**src/rtl/chain_calculator_if.sv**
```systemverilog
// Operand beat channel between the keypad/operand front end and the chain calculator.
// The front end is the master and presents one operand beat at a time.
// The calculator is the slave and throttles the front end with in_ready.
interface chain_calculator_if #(
  parameter int IN_W = 4
);
  logic            in_valid;
  logic            in_ready;
  logic [IN_W-1:0] in_num;
  logic            in_sign;
  logic [1:0]      op;

  modport master (
    output in_valid,
    output in_num,
    output in_sign,
    output op,
    input  in_ready
  );

  modport slave (
    input  in_valid,
    input  in_num,
    input  in_sign,
    input  op,
    output in_ready
  );
endinterface

```
**src/rtl/chain_calculator.sv**
```systemverilog
// Chained sign-magnitude calculator.
// A load beat seeds the accumulator, then up to MAX_OPS add/sub/mul/div beats
// update it. Results that overflow saturate, and the ovf_flag records it.
// Division uses a restoring divider that produces one quotient bit per cycle.
// Sign convention throughout: 1 = non-negative, 0 = negative.
module chain_calculator #(
  parameter int IN_W    = 4,
  parameter int ACC_W   = 12,
  parameter int MAX_OPS = 4
) (
  input  logic               clk,
  input  logic               rst,
  chain_calculator_if.slave  beat,
  output logic [ACC_W-1:0]   acc_mag,
  output logic               acc_sign,
  output logic               busy,
  output logic               done,
  output logic [3:0]         step_count,
  output logic               zero_flag,
  output logic               ovf_flag,
  output logic               zero_result
);

  localparam int WIDE  = ACC_W + IN_W;
  localparam int CNT_W = $clog2(ACC_W + 1);

  localparam logic [1:0] OP_ADD = 2'b00;
  localparam logic [1:0] OP_SUB = 2'b01;
  localparam logic [1:0] OP_DIV = 2'b10;
  localparam logic [1:0] OP_MUL = 2'b11;

  localparam logic [WIDE-1:0]  SAT_WIDE  = WIDE'({ACC_W{1'b1}});
  localparam logic [ACC_W-1:0] SAT_MAG   = {ACC_W{1'b1}};
  localparam logic [CNT_W-1:0] LAST_BIT  = CNT_W'(ACC_W - 1);
  localparam logic [3:0]       LAST_STEP = 4'(MAX_OPS);

  typedef enum logic [1:0] {
    S_IDLE,
    S_WAIT_OP,
    S_DIV,
    S_DONE
  } state_t;

  state_t state, state_next;

  logic             ready;
  logic             fire;
  logic [3:0]       step_inc;
  logic             chain_end;

  logic [WIDE-1:0]  acc_wide;
  logic [WIDE-1:0]  num_wide;
  logic [WIDE-1:0]  raw_mag;
  logic             raw_sign;
  logic             eff_sign;
  logic [ACC_W-1:0] alu_mag;
  logic             alu_sign;
  logic             alu_ovf;

  logic [IN_W-1:0]  divisor;
  logic [IN_W-1:0]  div_rem;
  logic [ACC_W-1:0] div_quot;
  logic [CNT_W-1:0] div_cnt;
  logic             div_sign;
  logic [IN_W:0]    rem_shift;
  logic             q_bit;
  logic [IN_W-1:0]  rem_next;
  logic [ACC_W-1:0] quot_next;
  logic             quot_sign;
  logic             div_last;

  assign beat.in_ready = ready;
  assign fire          = beat.in_valid && ready;
  assign step_inc      = step_count + 4'd1;
  assign chain_end     = (step_inc == LAST_STEP);
  assign zero_result   = (acc_mag == '0);

  // Add/sub/mul result at full width, then saturation and zero-sign normalisation
  always_comb begin
    acc_wide = WIDE'(acc_mag);
    num_wide = WIDE'(beat.in_num);
    eff_sign = (beat.op == OP_SUB) ? ~beat.in_sign : beat.in_sign;
    raw_mag  = '0;
    raw_sign = 1'b1;
    if (beat.op == OP_MUL) begin
      raw_mag  = acc_wide * num_wide;
      raw_sign = ~(acc_sign ^ beat.in_sign);
    end else if (acc_sign == eff_sign) begin
      raw_mag  = acc_wide + num_wide;
      raw_sign = acc_sign;
    end else if (acc_wide >= num_wide) begin
      raw_mag  = acc_wide - num_wide;
      raw_sign = acc_sign;
    end else begin
      raw_mag  = num_wide - acc_wide;
      raw_sign = eff_sign;
    end
    if (raw_mag > SAT_WIDE) begin
      alu_mag = SAT_MAG;
      alu_ovf = 1'b1;
    end else begin
      alu_mag = raw_mag[ACC_W-1:0];
      alu_ovf = 1'b0;
    end
    alu_sign = (alu_mag == '0) ? 1'b1 : raw_sign;
  end

  // One restoring-division step: bring in the next dividend bit, subtract if it fits
  always_comb begin
    rem_shift = {div_rem, div_quot[ACC_W-1]};
    q_bit     = (rem_shift >= {1'b0, divisor});
    rem_next  = q_bit ? IN_W'(rem_shift - {1'b0, divisor}) : IN_W'(rem_shift);
    quot_next = {div_quot[ACC_W-2:0], q_bit};
    quot_sign = (quot_next == '0) ? 1'b1 : div_sign;
    div_last  = (div_cnt == LAST_BIT);
  end

  // State register
  always_ff @(posedge clk or posedge rst) begin
    if (rst) begin
      state <= S_IDLE;
    end else begin
      state <= state_next;
    end
  end

  // Next-state logic and handshake/status outputs
  always_comb begin
    state_next = state;
    ready      = 1'b1;
    busy       = 1'b0;
    done       = 1'b0;
    case (state)
      S_IDLE: begin
        if (fire) state_next = S_WAIT_OP;
      end
      S_WAIT_OP: begin
        if (fire) begin
          if (beat.op == OP_DIV && beat.in_num != '0) begin
            state_next = S_DIV;
          end else if (chain_end) begin
            state_next = S_DONE;
          end
        end
      end
      S_DIV: begin
        ready = 1'b0;
        busy  = 1'b1;
        if (div_last) state_next = chain_end ? S_DONE : S_WAIT_OP;
      end
      S_DONE: begin
        done = 1'b1;
        if (fire) state_next = S_WAIT_OP;
      end
      default: state_next = S_IDLE;
    endcase
  end

  // Accumulator, step counter, sticky flags and divider registers
  always_ff @(posedge clk or posedge rst) begin
    if (rst) begin
      acc_mag    <= '0;
      acc_sign   <= 1'b1;
      step_count <= '0;
      zero_flag  <= 1'b0;
      ovf_flag   <= 1'b0;
      divisor    <= '0;
      div_rem    <= '0;
      div_quot   <= '0;
      div_cnt    <= '0;
      div_sign   <= 1'b1;
    end else begin
      case (state)
        S_IDLE, S_DONE: begin
          if (fire) begin
            acc_mag    <= ACC_W'(beat.in_num);
            acc_sign   <= beat.in_sign;
            step_count <= '0;
            zero_flag  <= 1'b0;
            ovf_flag   <= 1'b0;
          end
        end
        S_WAIT_OP: begin
          if (fire) begin
            if (beat.op == OP_DIV) begin
              if (beat.in_num == '0) begin
                acc_mag    <= '0;
                acc_sign   <= 1'b1;
                zero_flag  <= 1'b1;
                step_count <= step_inc;
              end else begin
                divisor  <= beat.in_num;
                div_rem  <= '0;
                div_quot <= acc_mag;
                div_cnt  <= '0;
                div_sign <= ~(acc_sign ^ beat.in_sign);
              end
            end else begin
              acc_mag    <= alu_mag;
              acc_sign   <= alu_sign;
              ovf_flag   <= ovf_flag | alu_ovf;
              step_count <= step_inc;
            end
          end
        end
        S_DIV: begin
          div_rem  <= rem_next;
          div_quot <= quot_next;
          div_cnt  <= div_cnt + 1'b1;
          if (div_last) begin
            acc_mag    <= quot_next;
            acc_sign   <= quot_sign;
            step_count <= step_inc;
          end
        end
        default: ;
      endcase
    end
  end

endmodule

```
**src/flat_wrapper.sv**
```systemverilog
// flat-port wrapper written by rule: the top's interface ports become plain ports
module chain_calculator_flat 
#(
  parameter int IN_W    = 4,
  parameter int ACC_W   = 12,
  parameter int MAX_OPS = 4
)
  (clk, rst, acc_mag, acc_sign, busy, done, step_count, zero_flag, ovf_flag, zero_result, beat_in_valid, beat_in_num, beat_in_sign, beat_op, beat_in_ready);
  chain_calculator_if #(.IN_W(IN_W)) beat_i ();
  input  logic clk;
  input  logic rst;
  output logic [ACC_W-1:0] acc_mag;
  output logic acc_sign;
  output logic busy;
  output logic done;
  output logic [3:0] step_count;
  output logic zero_flag;
  output logic ovf_flag;
  output logic zero_result;
  input wire logic [$bits(beat_i.in_valid)-1:0] beat_in_valid;
  input wire logic [$bits(beat_i.in_num)-1:0] beat_in_num;
  input wire logic [$bits(beat_i.in_sign)-1:0] beat_in_sign;
  input wire logic [$bits(beat_i.op)-1:0] beat_op;
  output wire logic [$bits(beat_i.in_ready)-1:0] beat_in_ready;
  assign beat_i.in_valid = beat_in_valid;
  assign beat_i.in_num = beat_in_num;
  assign beat_i.in_sign = beat_in_sign;
  assign beat_i.op = beat_op;
  assign beat_in_ready = beat_i.in_ready;
  chain_calculator #(.IN_W(IN_W), .ACC_W(ACC_W), .MAX_OPS(MAX_OPS)) u_core (.clk(clk), .rst(rst), .beat(beat_i), .acc_mag(acc_mag), .acc_sign(acc_sign), .busy(busy), .done(done), .step_count(step_count), .zero_flag(zero_flag), .ovf_flag(ovf_flag), .zero_result(zero_result));
endmodule
```
**config.mk**
```make
export PLATFORM = ihp-sg13g2
export DESIGN_NAME = chain_calculator_flat
export DESIGN_NICKNAME = d
export VERILOG_FILES = /design/src/rtl/chain_calculator_if.sv /design/src/rtl/chain_calculator.sv /design/src/flat_wrapper.sv
export SDC_FILE = /design/constraint.sdc
export NUM_CORES = 1
export LEC_CHECK = 0
export BUFFER_PORTS_ARGS = -buffer_cell sg13g2_buf_4
export CAP_MARGIN = 20
export CORE_ASPECT_RATIO = 0.9
export CORE_UTILIZATION = 64
export DETAILED_ROUTE_END_ITERATION = 10
export GPL_ROUTABILITY_DRIVEN = 0
export PLACE_DENSITY = 0.92
export SETUP_SLACK_MARGIN = 0.3
export SLEW_MARGIN = 20
export SYNTH_ARGS = -nofsm -noshare
export SYNTH_HDL_FRONTEND = slang
export SYNTH_SLANG_ARGS = --single-unit
export TNS_END_PERCENT = 5
```
**constraint.sdc**
```tcl
create_clock -name clk -period 3.1 [get_ports clk]
set_input_delay 0.155 -clock clk [delete_from_list [all_inputs] [get_ports clk]]
set_output_delay 0.155 -clock clk [all_outputs]
set_load 0.01 [all_outputs]
```
# ---- After elaboration in Yosys (flattened, before gate mapping)
# Cells that the tools add are included.
dict set report totals {
  ramBits 0
  romBits 0
  n_memories 0
  register_bits 46
  input_bits 10
  latch_bits 0
  elab_cells 120
  output_inout_bits 23
}
dict set report classes {
  reduce_logical 18
  magnitude_cmp 3
  n_mul 1
  addsub 6
  n_eq_ne 20
  n_bitwise 5
  mux 56
  div 0
  shifts 0
}
# op count
set op_table {}
lappend op_table {{$mux W12} 9}
lappend op_table {{$mux W16} 3}
lappend op_table {{$logic_not A12 Y1} 3}
lappend op_table {{$mux W4} 9}
lappend op_table {{$pmux W12 S3} 1}
lappend op_table {{$pmux W12 S2} 1}
lappend op_table {{$mux W1} 20}
lappend op_table {{$reduce_and A4 Y1} 5}
lappend op_table {{$gt A16 B12 Y1 const B} 1}
lappend op_table {{$mul A12 B4 Y16} 1}
lappend op_table {{$pmux W4 S2} 2}
lappend op_table {{$add A12 B4 Y13} 1}
lappend op_table {{$sub A12 B4 Y13} 1}
lappend op_table {{$sub A4 B12 Y13} 1}
lappend op_table {{$ge A12 B4 Y1} 1}
lappend op_table {{$mux W2} 6}
lappend op_table {{$pmux W4 S3} 1}
lappend op_table {{$ne A2 B1 Y1 const B} 5}
lappend op_table {{$ne A5 B4 Y1 const B} 2}
lappend op_table {{$add A4 B1 Y4 const B} 2}
lappend op_table {{$eq A2 B2 Y1 const B} 4}
lappend op_table {{$pmux W2 S3} 1}
lappend op_table {{$reduce_and A6 Y1} 1}
lappend op_table {{$ge A5 B4 Y1} 1}
lappend op_table {{20 further kinds} 27}

# ---- Depth between registers and ports, before layout
# Gate-level depths: netlist of run 1.
dict set report depth {
  ltp_word 12
  ltp_mapped 17
  mapped_depth_nobuf 14
}

# ---- Worst setup path before layout of run 1
# OpenSTA, ideal clock, no wires.
dict set report synth_timing {
  path_kind {reg-to-reg}
  start {register u_core.acc_mag[1]}
  end {register u_core.acc_sign}
  path_buffers 2
  synth_period_minus_slack_ns 2.374
  setup_time_ns 0.127
  path_slack_ns 0.726
  t_arrival_ns 2.247
  stages_incl_launch_ff 17
  required_ns 2.973
  cell_sequence {dfrbpq_1 -> buf_16 -> and2_1 -> o21ai_1 -> a221oi_1 -> mux2_1 -> a21oi_2 -> a21oi_1 -> or3_1 -> buf_4 -> a221oi_1 -> nor3_2 -> nor4_2 -> nor4_2 -> and3_1 -> a21o_1 -> a22oi_1}
}
dict set report synth_between {
  elab_chain_cells 11
}
# element line_no
set synth_rtl {}
lappend synth_rtl {{start: declaration} chain_calculator.sv:14} ;# output logic [ACC_W-1:0] acc_mag,
lappend synth_rtl {{start signal: assignment} chain_calculator.sv:176} ;# acc_mag <= ACC_W'(beat.in_num);
lappend synth_rtl {{start signal: assignment} chain_calculator.sv:199} ;# acc_mag <= alu_mag;
lappend synth_rtl {{start signal: assignment} chain_calculator.sv:211} ;# acc_mag <= quot_next;
lappend synth_rtl {{parallel branches: the longest is 11 deep, another holds $mul A12 B4 Y16} -}
lappend synth_rtl {{end signal: assignment} chain_calculator.sv:177} ;# acc_sign <= beat.in_sign;
lappend synth_rtl {{end signal: assignment} chain_calculator.sv:200} ;# acc_sign <= alu_sign;
lappend synth_rtl {{end signal: assignment} chain_calculator.sv:212} ;# acc_sign <= quot_sign;
lappend synth_rtl {{end: declaration} chain_calculator.sv:15} ;# output logic acc_sign,
# Several ways; the timed one is not identified. The select of a mux whose other input is x is not followed.
# A chain may end at the register's enable or synchronous reset.

# ---- Worst setup path after layout of run 1
dict set report layout_timing {
  start {register u_core.acc_mag[2]}
  end {register u_core.acc_sign}
}
# The elaborated chain is that of the path after synthesis.

==> results_dict.tcl, run 1 <==
set metrics [dict create \
    pre_cts_ws_ns 0.255 \
    die_area_um2 24900 \
    postCtsHoldBufs 0 \
    rows 30 \
    p_sw_mw 1.69 \
    grt_use_metal3_pct 16.5 \
    initialDrtViolationCount 632 \
    area_growth_pct 2.73 \
    finalHoldViolCount 0 \
    rsz0062_at_grt "no" \
    power.internal_mw 2.19 \
    avgSynthCellArea_um2 12.5 \
    grt_use_total_pct 10.9 \
    clock_latency_ns 0.23 \
    syn_nets 783 \
    drt-pass1-iter-count 5 \
    p_seq_share_pct 33.8 \
    synth_area_leaders "dfrbpq_1 23%, nand2_1 9.5%, o21ai_1 8.3%" \
    n_antenna_cell 0 \
    clock-sinks 46 \
    clkPwrFrac_pct 6.1 \
    grt_use_metal4_pct 0.583 \
    grt_pass1_wl_um 32900 \
    fp.dieH_um 152 \
    fill_cells 742 \
    final_antenna_net_count 0 \
    synth_cell_types 40 \
    cts_tree "done" \
    ir_worst_vdd_uv 6150 \
    cts_max_path_buffers 2 \
    cts_max_level 3 \
    ioPinCount 33 \
    startpoint "u_core.acc_mag[2]" \
    netlist_area_um2 9650 \
    viasPerCell 6.95 \
    fin_skew_ns 0.00585 \
    maxSlewHeadroom_pct 84.0 \
    route.vias.total 5720 \
    synth_cells 773 \
    crit_type "register to register" \
    final_layout_size_suffix_gt1_share_pct 10.2 \
    pwr-share-comb_pct 60.1 \
    gr-usage-metal2_pct 27.7 \
    crit_path_end_kind "register" \
    num_tap_cells 0 \
    cts_buffers 9 \
    worst_slack_ns 0.477 \
    period_share_pct 84.6 \
    grt_max_degree 9 \
    swShare_pct 43.5 \
    fin_crit_ns 2.62 \
    fin_tns_setup_ns 0 \
    grt_pass1_vias 5364 \
    die-width_um 164 \
    yosysTopAreaCell "dfrbpq_1" \
    outcome "completed" \
    power_mw 3.88 \
    post-route-cell-area_um2 9920 \
    cp_max_fo 7 \
    yosys_register_bits 46 \
    final_cells 823 \
    place.port_buffers 32 \
    yosys_warnings 1 \
    grt_most_used_layer "Metal2" \
    fmax_mhz 381 \
    crit_arrival_ns 2.73 \
    antenna_found_initial 0 \
    tightest_slew_ns 0.400 \
    clk_pin_slew_ns 0.05 \
    postPlaceCellArea_um2 9680 \
    finalNetCount 833 \
    hp-class "input port to register" \
    cp-start-kind "register" \
    powerDensity_nw_per_um2 392 \
    drv_fanout 0 \
    core_um2 14600 \
    r2r-start "u_core.acc_mag[2]" \
    setup_viol 0 \
    p_leak_nw 350 \
    crit_required_ns 3.21 \
    timing.max_cap.violations 0 \
    routed_wl_um 20400 \
    hold_start "beat_in_valid" \
    start_util_pct 65.9 \
    hpwl_um 16300 \
    wl_per_cell_um 24.7 \
    ys_dominant_reg_cell "dfrbpq_1" \
    maxSlewViolCount 0 \
    ys_seq_area_share_pct 23.3 \
    cts_root_buffer "buf_4" \
    yosys.area.top_type_share_pct 23.3 \
    globalRouteOverflowTotal 0 \
    dpl.cell_count 804 \
    remaining_drc_errors 0 \
]
-- timing repair --
action | in CTS | in global routing
setup buffers | 0 | 8
endpoints found under the setup margin | 0 | 13
endpoints found under the hold margin | 0 | 0
gates resized for setup | 0 | 12
-- cells in the final DEF (no fill, tap or decap), types with 15 or more instances in the layout --
cell type / instances
xnor2_1: 48
nand2b_1: 24
dfrbpq_1: 45
nor2_1: 45
inv_1: 21
o21ai_1: 88
nand3_1: 36
buf_4: 42
buf_1: 62
a21o_1: 15
a22oi_1: 26
xor2_1: 18
nand2_1: 126
a21oi_1: 57
a221oi_1: 17
and2_1: 22
nor3_1: 23
-- logic make-up after synthesis --
kind of cell	count (synthesis)	synth area share, %
AND/OR/NAND/NOR	352	31.6
AO/OA/AOI/OAI	210	22.1
buffers and inverters	87	10.8
XOR/XNOR	66	9.92
flip-flops	46	23.3
multiplexers	12	2.27
-- critical path: stages, from the launching register on --
cell and delay (ns):
dfrbpq_1 0.20, buf_1 0.18, xor2_1 0.17, nor3_1 0.07, a221oi_1 0.18, mux2_2 0.27, a21oi_2 0.10, a21oi_1 0.08
or3_2 0.24, a221oi_1 0.26, nor3_2 0.12, nor4_2 0.12, buf_2 0.15, nor4_2 0.07, and3_1 0.10, a21o_1 0.12
a22oi_1 0.07
-- path summary, 6_finish.rpt --
| kind | cells after the start | to | slack (ns) |
|---|---|---|---|
| min reg2reg | 1 | u_core.div_cnt[1] | 0.30 |
| min in group asynchronous | 2 | u_core.div_rem[0] | 0.23 |
| min | 4 | u_core.zero_flag | 0.20 |
| max reg2reg | 16 | u_core.acc_sign | 0.48 |
| max in group asynchronous | 5 | u_core.acc_mag[4] | 2.23 |
| max | 16 | u_core.acc_sign | 0.48 |
-- metal layers --
metal   wire (um)  up-vias
Metal2      10200     2602
Metal3       8600      306
Metal1          -     2806
Metal5         18        -
Metal4       1580        6
-- final cells by class --
| cell class | instances | area (um^2) | area share [%] |
|---|---|---|---|
| multi-input combinational | 640 | 6380 | 64.4 |
| clock inverter | 2 | 10.9 | 0.110 |
| timing repair buffer | 105 | 1020 | 10.3 |
| sequential | 46 | 2260 | 22.7 |
| clock buffer | 9 | 131 | 1.32 |
| inverter | 21 | 118 | 1.19 |
-- Yosys cell counts (18+ instances only) --
cell type	n
nand2b_1	24
buf_1	31
o21ai_1	88
xor2_1	18
nand2_1	126
nor3_1	24
nor2_1	45
and2_1	22
xnor2_1	48
inv_1	19
a21oi_1	57
a22oi_1	26
nand3_1	36
dfrbpq_1	46
-- sequential cells by signal, summed over array words and instances, names as in the netlist --
| register | count |
|---|---|
| u_core.state | 2 |
| u_core.div_cnt | 4 |
| u_core.acc_sign | 1 |
| u_core.div_quot | 12 |
| u_core.divisor | 4 |
| u_core.div_sign | 1 |
| u_core.ovf_flag | 1 |
| u_core.div_rem | 4 |
| u_core.acc_mag | 12 |
| u_core.zero_flag | 1 |
| u_core.step_count | 4 |
-- through the flow --
stage               hold slack [ns]  util [%]
detailed placement            0.289      66.1
floorplan                     0.264         -
global route                  0.200      67.7
global placement              0.277      66.1
CTS                           0.193      67.1
finish                        0.202      67.7
-- power by group through the flow --
stage,logic [mW],registers [mW],clock network [mW]
final,2.33,1.31,0.236
after global routing,2.56,1.34,0.263
after CTS,2.25,1.31,0.240
after detailed placement,2.23,1.32,0
after global placement,2.13,1.30,0
after floorplan,1.86,1.26,0
Note: power is estimated with default switching activity, not from simulation.
==> run 2: changes to the inputs <==
Settings changed: CORE_UTILIZATION 64 to 58, PLACE_DENSITY 0.92 to 0.89.
Clock period 3.1 ns to 2.4 ns, I/O delays scaled along.
==> run 2 against run 1 <==
The flow now finishes with violations (setup timing). Sequential power increased by 31%. Final cell count increased by 9.0%. Register-to-register slack got worse by 0.57 ns. Sequential share of layout area decreased by 1.3 points. Critical endpoint unchanged. Routed wire length increased by 3.9%. Critical path depth increased by 1. Combinational power increased by 40%. First-iteration DRC count increased by 3.3%.
==> results_dict.tcl, run 2 (same netlist as run 1, synthesis figures left out) <==
set metrics [dict create \
    clk_pin_slew_ns 0.05 \
    top_regs "u_core.acc_mag: 12 flops, u_core.div_quot: 12 flops" \
    hpwl_um 16500 \
    max_stage_delay_ns 0.24 \
    initialDrtViolationCount 653 \
    finalNetCount 902 \
    globalRouteOverflowTotal 0 \
    cts_tree "done" \
    cts_max_level 3 \
    maxSlewHeadroom_pct 81.2 \
    hp-class "input port to register" \
    layout_commonest_cell "buf_1" \
    routed_wl_um 21200 \
    grt_use_total_pct 10.9 \
    grt_max_degree 9 \
    drt-pass1-iter-count 5 \
    cp_slowest_cell "dfrbpq_2" \
    die_area_um2 26900 \
    cp-start-kind "register" \
    cts_max_path_buffers 2 \
    pre_cts_ws_ns -0.102 \
    start_util_pct 59.0 \
    cts_root_buffer "buf_4" \
    n_antenna_cell 0 \
    crit_arrival_ns 2.58 \
    core_um2 16400 \
    final_cell_mix "125 x buf_1, 122 x nand2_1, 88 x o21ai_1, 56 x a21oi_1, 48 x xnor2_1" \
    cp.depth 17 \
    rows 32 \
    final_antenna_net_count 0 \
    setup_viol 3 \
    dr_wl_metal4_um 1900 \
    wl_per_cell_um 23.6 \
    fill_cells 830 \
    ir_worst_vdd_uv 10600 \
    num_tap_cells 0 \
    tightest_slew_ns 0.471 \
    fin_crit_ns 2.49 \
    crit_required_ns 2.50 \
    fmax_mhz 402 \
    cp_max_fo 6 \
    crit_chain "buf_8 > nand2_2 > xnor2_1 > xnor2_1 > a22oi_1 > buf_4 > o21ai_1 > nand2_1 > or3_2 > buf_1 > a221oi_1 > nor3_1 > a21o_1 > a22oi_1 > nand3_1 > a21o_1 > a22oi_1" \
    antenna_found_initial 0 \
    crit_family "compound AO/OA/AOI/OAI gates" \
    timing.max_cap.violations 0 \
    cpMostUsedCell "a22oi_1" \
    clock_latency_ns 0.23 \
    area_growth_pct 9.49 \
    violations "setup timing" \
    hold_depth 4 \
    remaining_drc_errors 0 \
    p_leak_nw 428 \
    crit_type "register to register" \
    drv_fanout 0 \
    ioPinCount 33 \
    path_buf_inv 3 \
    clock-sinks 46 \
    route.vias.total 6101 \
    final_layout_size_suffix_gt1_share_pct 11.7 \
    maxSlewViolCount 0 \
    worst_slack_ns -0.0890 \
    powerDensity_nw_per_um2 503 \
    grt_pass1_wl_um 35200 \
    grt_pass1_vias 5785 \
    crit_path_end_kind "register" \
    cts_buffers 9 \
    fp.dieH_um 157 \
    finalHoldViolCount 0 \
    reg2reg_depth 17 \
    period_share_pct 104 \
    wl_metal3_um 8620 \
    outcome "finished with violations" \
    place.port_buffers 32 \
    power_mw 5.31 \
    rsz0062_at_grt "yes" \
    final_util_pct 64.6 \
    worst_hold_slack_ns 0.164 \
    die-width_um 171 \
    viasPerCell 6.80 \
    fin_skew_ns 0.00662 \
    wl_metal2_um 10600 \
]
run 2: metal layers:
metal   global-route usage (%)  share of wire [%]
Metal5                  0.0268               0.31
Metal3                    15.2                 41
Metal4                   0.601                9.0
Metal2                    29.2                 50
run 2: cell type report:
| type | count | area, um^2 | area share, % |
|---|---|---|---|
| Multi-Input combinational cell | 640 | 6410 | 60.7 |
| Sequential cell | 46 | 2260 | 21.4 |
| Timing Repair Buffer | 174 | 1600 | 15.1 |
| Clock buffer | 14 | 167 | 1.58 |
| Inverter | 21 | 118 | 1.12 |
| Clock inverter | 2 | 10.9 | 0.103 |
run 2: worst register-to-register path, delay by kind of cell, from the launching register on:
kind | cells | stage delay, ns
buffers and inverters | 3 | 0.29
flip-flops | 1 | 0.24
AND/OR/NAND/NOR | 5 | 0.65
XOR/XNOR | 2 | 0.29
AO/OA/AOI/OAI | 7 | 0.85
run 2: what timing repair did:
item | CTS | global route
cloned | 0 | 0
endpoints found under the setup margin | 14 | 14
pin swaps | 34 | 19
hold buffers | 0 | 0
setup buffers | 27 | 3
resized for setup | 11 | 5
hold endpoints to repair | 0 | 0
run 2: final timing paths:
check / startpoint / endpoint / slack, ns
worst max-delay path: u_core.acc_mag[1] / u_core.acc_sign / -0.09
worst max register to register: u_core.acc_mag[1] / u_core.acc_sign / -0.09
worst min-delay path: beat_in_valid / u_core.zero_flag / 0.16
max in group asynchronous: rst / u_core.acc_mag[11] / 1.52
worst min register to register: u_core.div_cnt[3] / u_core.div_cnt[3] / 0.30
min in group asynchronous: rst / u_core.div_rem[1] / 0.18
run 2: stage by stage:
stage,cells,TNS [ns],instance area [um^2]
after floorplan,773,0,9660
after global placement,851,-0.00449,10100
after detailed placement,851,-0.605,10100
after CTS,894,0,10500
after global routing,897,-2.50,10600
final,897,-0.169,10600
run 2: power breakdown:
group	internal (mW)	switching, mW
combinational	1.41	1.85
sequential	1.46	0.251
clock	0.164	0.179
total	3.03	2.28
==> run 3: changes to the inputs <==
Settings changed: CORE_UTILIZATION 58 to 65, CTS_CLUSTER_SIZE set to 4, PLACE_DENSITY 0.89 to 0.94.
Clock period 2.4 ns to 2.9 ns, I/O delays scaled along.
==> run 3 against run 2 <==
The flow now finishes without violations. Flip-flop and latch count did not move. Total power fell by 18%. Final cell count fell by 2.5%. Via count fell by 1.1%. Count of clock-buffer cells in the layout fell by 5. Clock skew rose by 0.0014 ns. Core utilization rose by 6.8 points. Maximum frequency fell by 3.3%. Routed wire length barely moved. Die area fell by 8.5%. Critical path depth did not move. Critical endpoint unchanged. Highest routed layer unchanged. Global-route usage rose by 0.28 points. Largest power group unchanged. Critical path type unchanged.
==> results_dict.tcl, run 3 (same netlist as run 1, synthesis figures left out) <==
set metrics [dict create \
    postCtsHoldBufs 0 \
    rsz0062_at_grt "yes" \
    r2r-start "u_core.acc_mag[0]" \
    wl_per_cell_um 24.2 \
    layout_commonest_cell "nand2_1" \
    fin_tns_setup_ns 0 \
    drv_fanout 0 \
    route.vias.total 6032 \
    cts_tree "done" \
    fmax_mhz 389 \
    crit_type "register to register" \
    start_util_pct 66.4 \
    die-width_um 163 \
    hold_start "beat_in_valid" \
    core_um2 14500 \
    postPlaceCellArea_um2 9710 \
    multi_input_area_um2 6420 \
    top_regs "u_core.acc_mag: 12 flops, u_core.div_quot: 12 flops" \
    min_to "u_core.zero_flag" \
    place.port_buffers 32 \
    power_mw 4.35 \
    rows 30 \
    finalHoldViolCount 0 \
    final_antenna_net_count 0 \
    remaining_drc_errors 0 \
    cp-start-kind "register" \
    final_layout_size_suffix_gt1_share_pct 12.2 \
    globalRouteOverflowTotal 0 \
    maxSlewHeadroom_pct 83.6 \
    die_area_um2 24600 \
    crit_chain "buf_2 > or2_2 > nand3_1 > a221oi_1 > mux2_2 > a21oi_2 > a21oi_2 > or3_2 > buf_1 > a221oi_1 > nor3_1 > a21o_1 > or4_1 > nand3_1 > buf_1 > nand2b_1 > a22oi_1" \
    reg2reg_slack_ns 0.33 \
    viasPerCell 6.89 \
    outcome "completed" \
    cts_buffers 9 \
    final_cell_mix "123 x nand2_1, 106 x buf_1, 88 x o21ai_1, 55 x a21oi_1, 48 x xnor2_1" \
    maxSlewViolCount 0 \
    grt_max_degree 9 \
    dpl.cell_count 809 \
    cts_max_level 3 \
    final_cells 875 \
    final_util_pct 71.4 \
    tightest_slew_ns 0.412 \
    fp.dieH_um 151 \
    hold_depth 4 \
    seqCellArea_um2 2270 \
    area_growth_pct 7.46 \
    cts_max_path_buffers 2 \
    crit_path_end_kind "register" \
    setup_viol 0 \
    crit_family "compound AO/OA/AOI/OAI gates" \
    finalNetCount 885 \
    grt_pass1_vias 5201 \
    fin_skew_ns 0.00803 \
    post-route-cell-area_um2 10400 \
    antenna_found_initial 0 \
    powerDensity_nw_per_um2 420 \
    crit_required_ns 3.01 \
    drt-pass1-iter-count 4 \
    initialDrtViolationCount 635 \
    n_antenna_cell 0 \
    r2r_end "u_core.acc_sign" \
    cp_max_fo 6 \
    crit_arrival_ns 2.68 \
    fill_cells 691 \
    ir_worst_vdd_uv 8700 \
    cts_root_buffer "buf_4" \
    period_share_pct 88.8 \
    num_tap_cells 0 \
    hp-class "input port to register" \
    clock_latency_ns 0.23 \
    grt_pass1_wl_um 32300 \
    max_stage_delay_ns 0.28 \
    clk_pin_slew_ns 0.05 \
    reg2reg_depth 17 \
    p_leak_nw 325 \
    clock-sinks 46 \
    fin_crit_ns 2.57 \
    ioPinCount 33 \
    path_buf_inv 3 \
    grt_use_total_pct 11.1 \
    timing.max_cap.violations 0 \
    hpwl_um 16100 \
    routed_wl_um 21200 \
    cp_slowest_cell "a221oi_1" \
]
## run 3: cell count changes in the layout (fill, tap and decap cells not counted), sizes merged
cell,before,now
buf,188,166
## run 3: power breakdown
part	total (mW)	switching (mW)	internal, mW
clock network	0.255	0.138	0.116
registers	1.41	0.204	1.21
logic	2.68	1.54	1.15
total	4.35	1.88	2.47
## run 3: final cells by class
class | count | area share (%)
multi-input combinational | 640 | 61.9
sequential | 46 | 21.8
clock buffer | 9 | 1.26
clock inverter | 2 | 0.105
inverter | 21 | 1.15
timing repair buffer | 157 | 13.7
## run 3: through the flow
step	setup WS [ns]	hold slack, ns
final	0.326	0.192
after detailed placement	0.136	0.289
after global routing	0.204	0.170
after CTS	0.300	0.175
after floorplan	0.526	0.264
after global placement	0.209	0.278
## run 3: worst max path at each step
stage,startpoint,end,cells after the start
CTS,u_core.acc_mag[2],u_core.acc_sign,15
finish,u_core.acc_mag[0],u_core.acc_sign,17
global route,u_core.acc_mag[1],u_core.acc_sign,15
detailed placement,beat_in_num[2],u_core.acc_sign,17
global placement,beat_in_num[2],u_core.acc_sign,17
floorplan,u_core.acc_mag[1],u_core.acc_sign,16
## run 3: worst register-to-register path, delay by kind of cell, from the launching register on
family          cells  stage delay [ns]
buf+inv             3             0.27
mux                 1             0.27
compound gates      6             0.86
flops               1             0.21
simple gates        7             0.82
## run 3: repair_timing
item,CTS,global route
gates resized for setup,3,32
endpoints found under the setup margin,13,14
setup buffers,3,52
pin swaps,3,40
## run 3: routing by layer
layer / routed length, um / global-route usage [%] / part of all wire [%]
Metal5: 41 / 0 / 0.19
Metal4: 1830 / 0 / 8.7
Metal3: 8510 / 15.5 / 40
Metal2: 10800 / 31.0 / 51
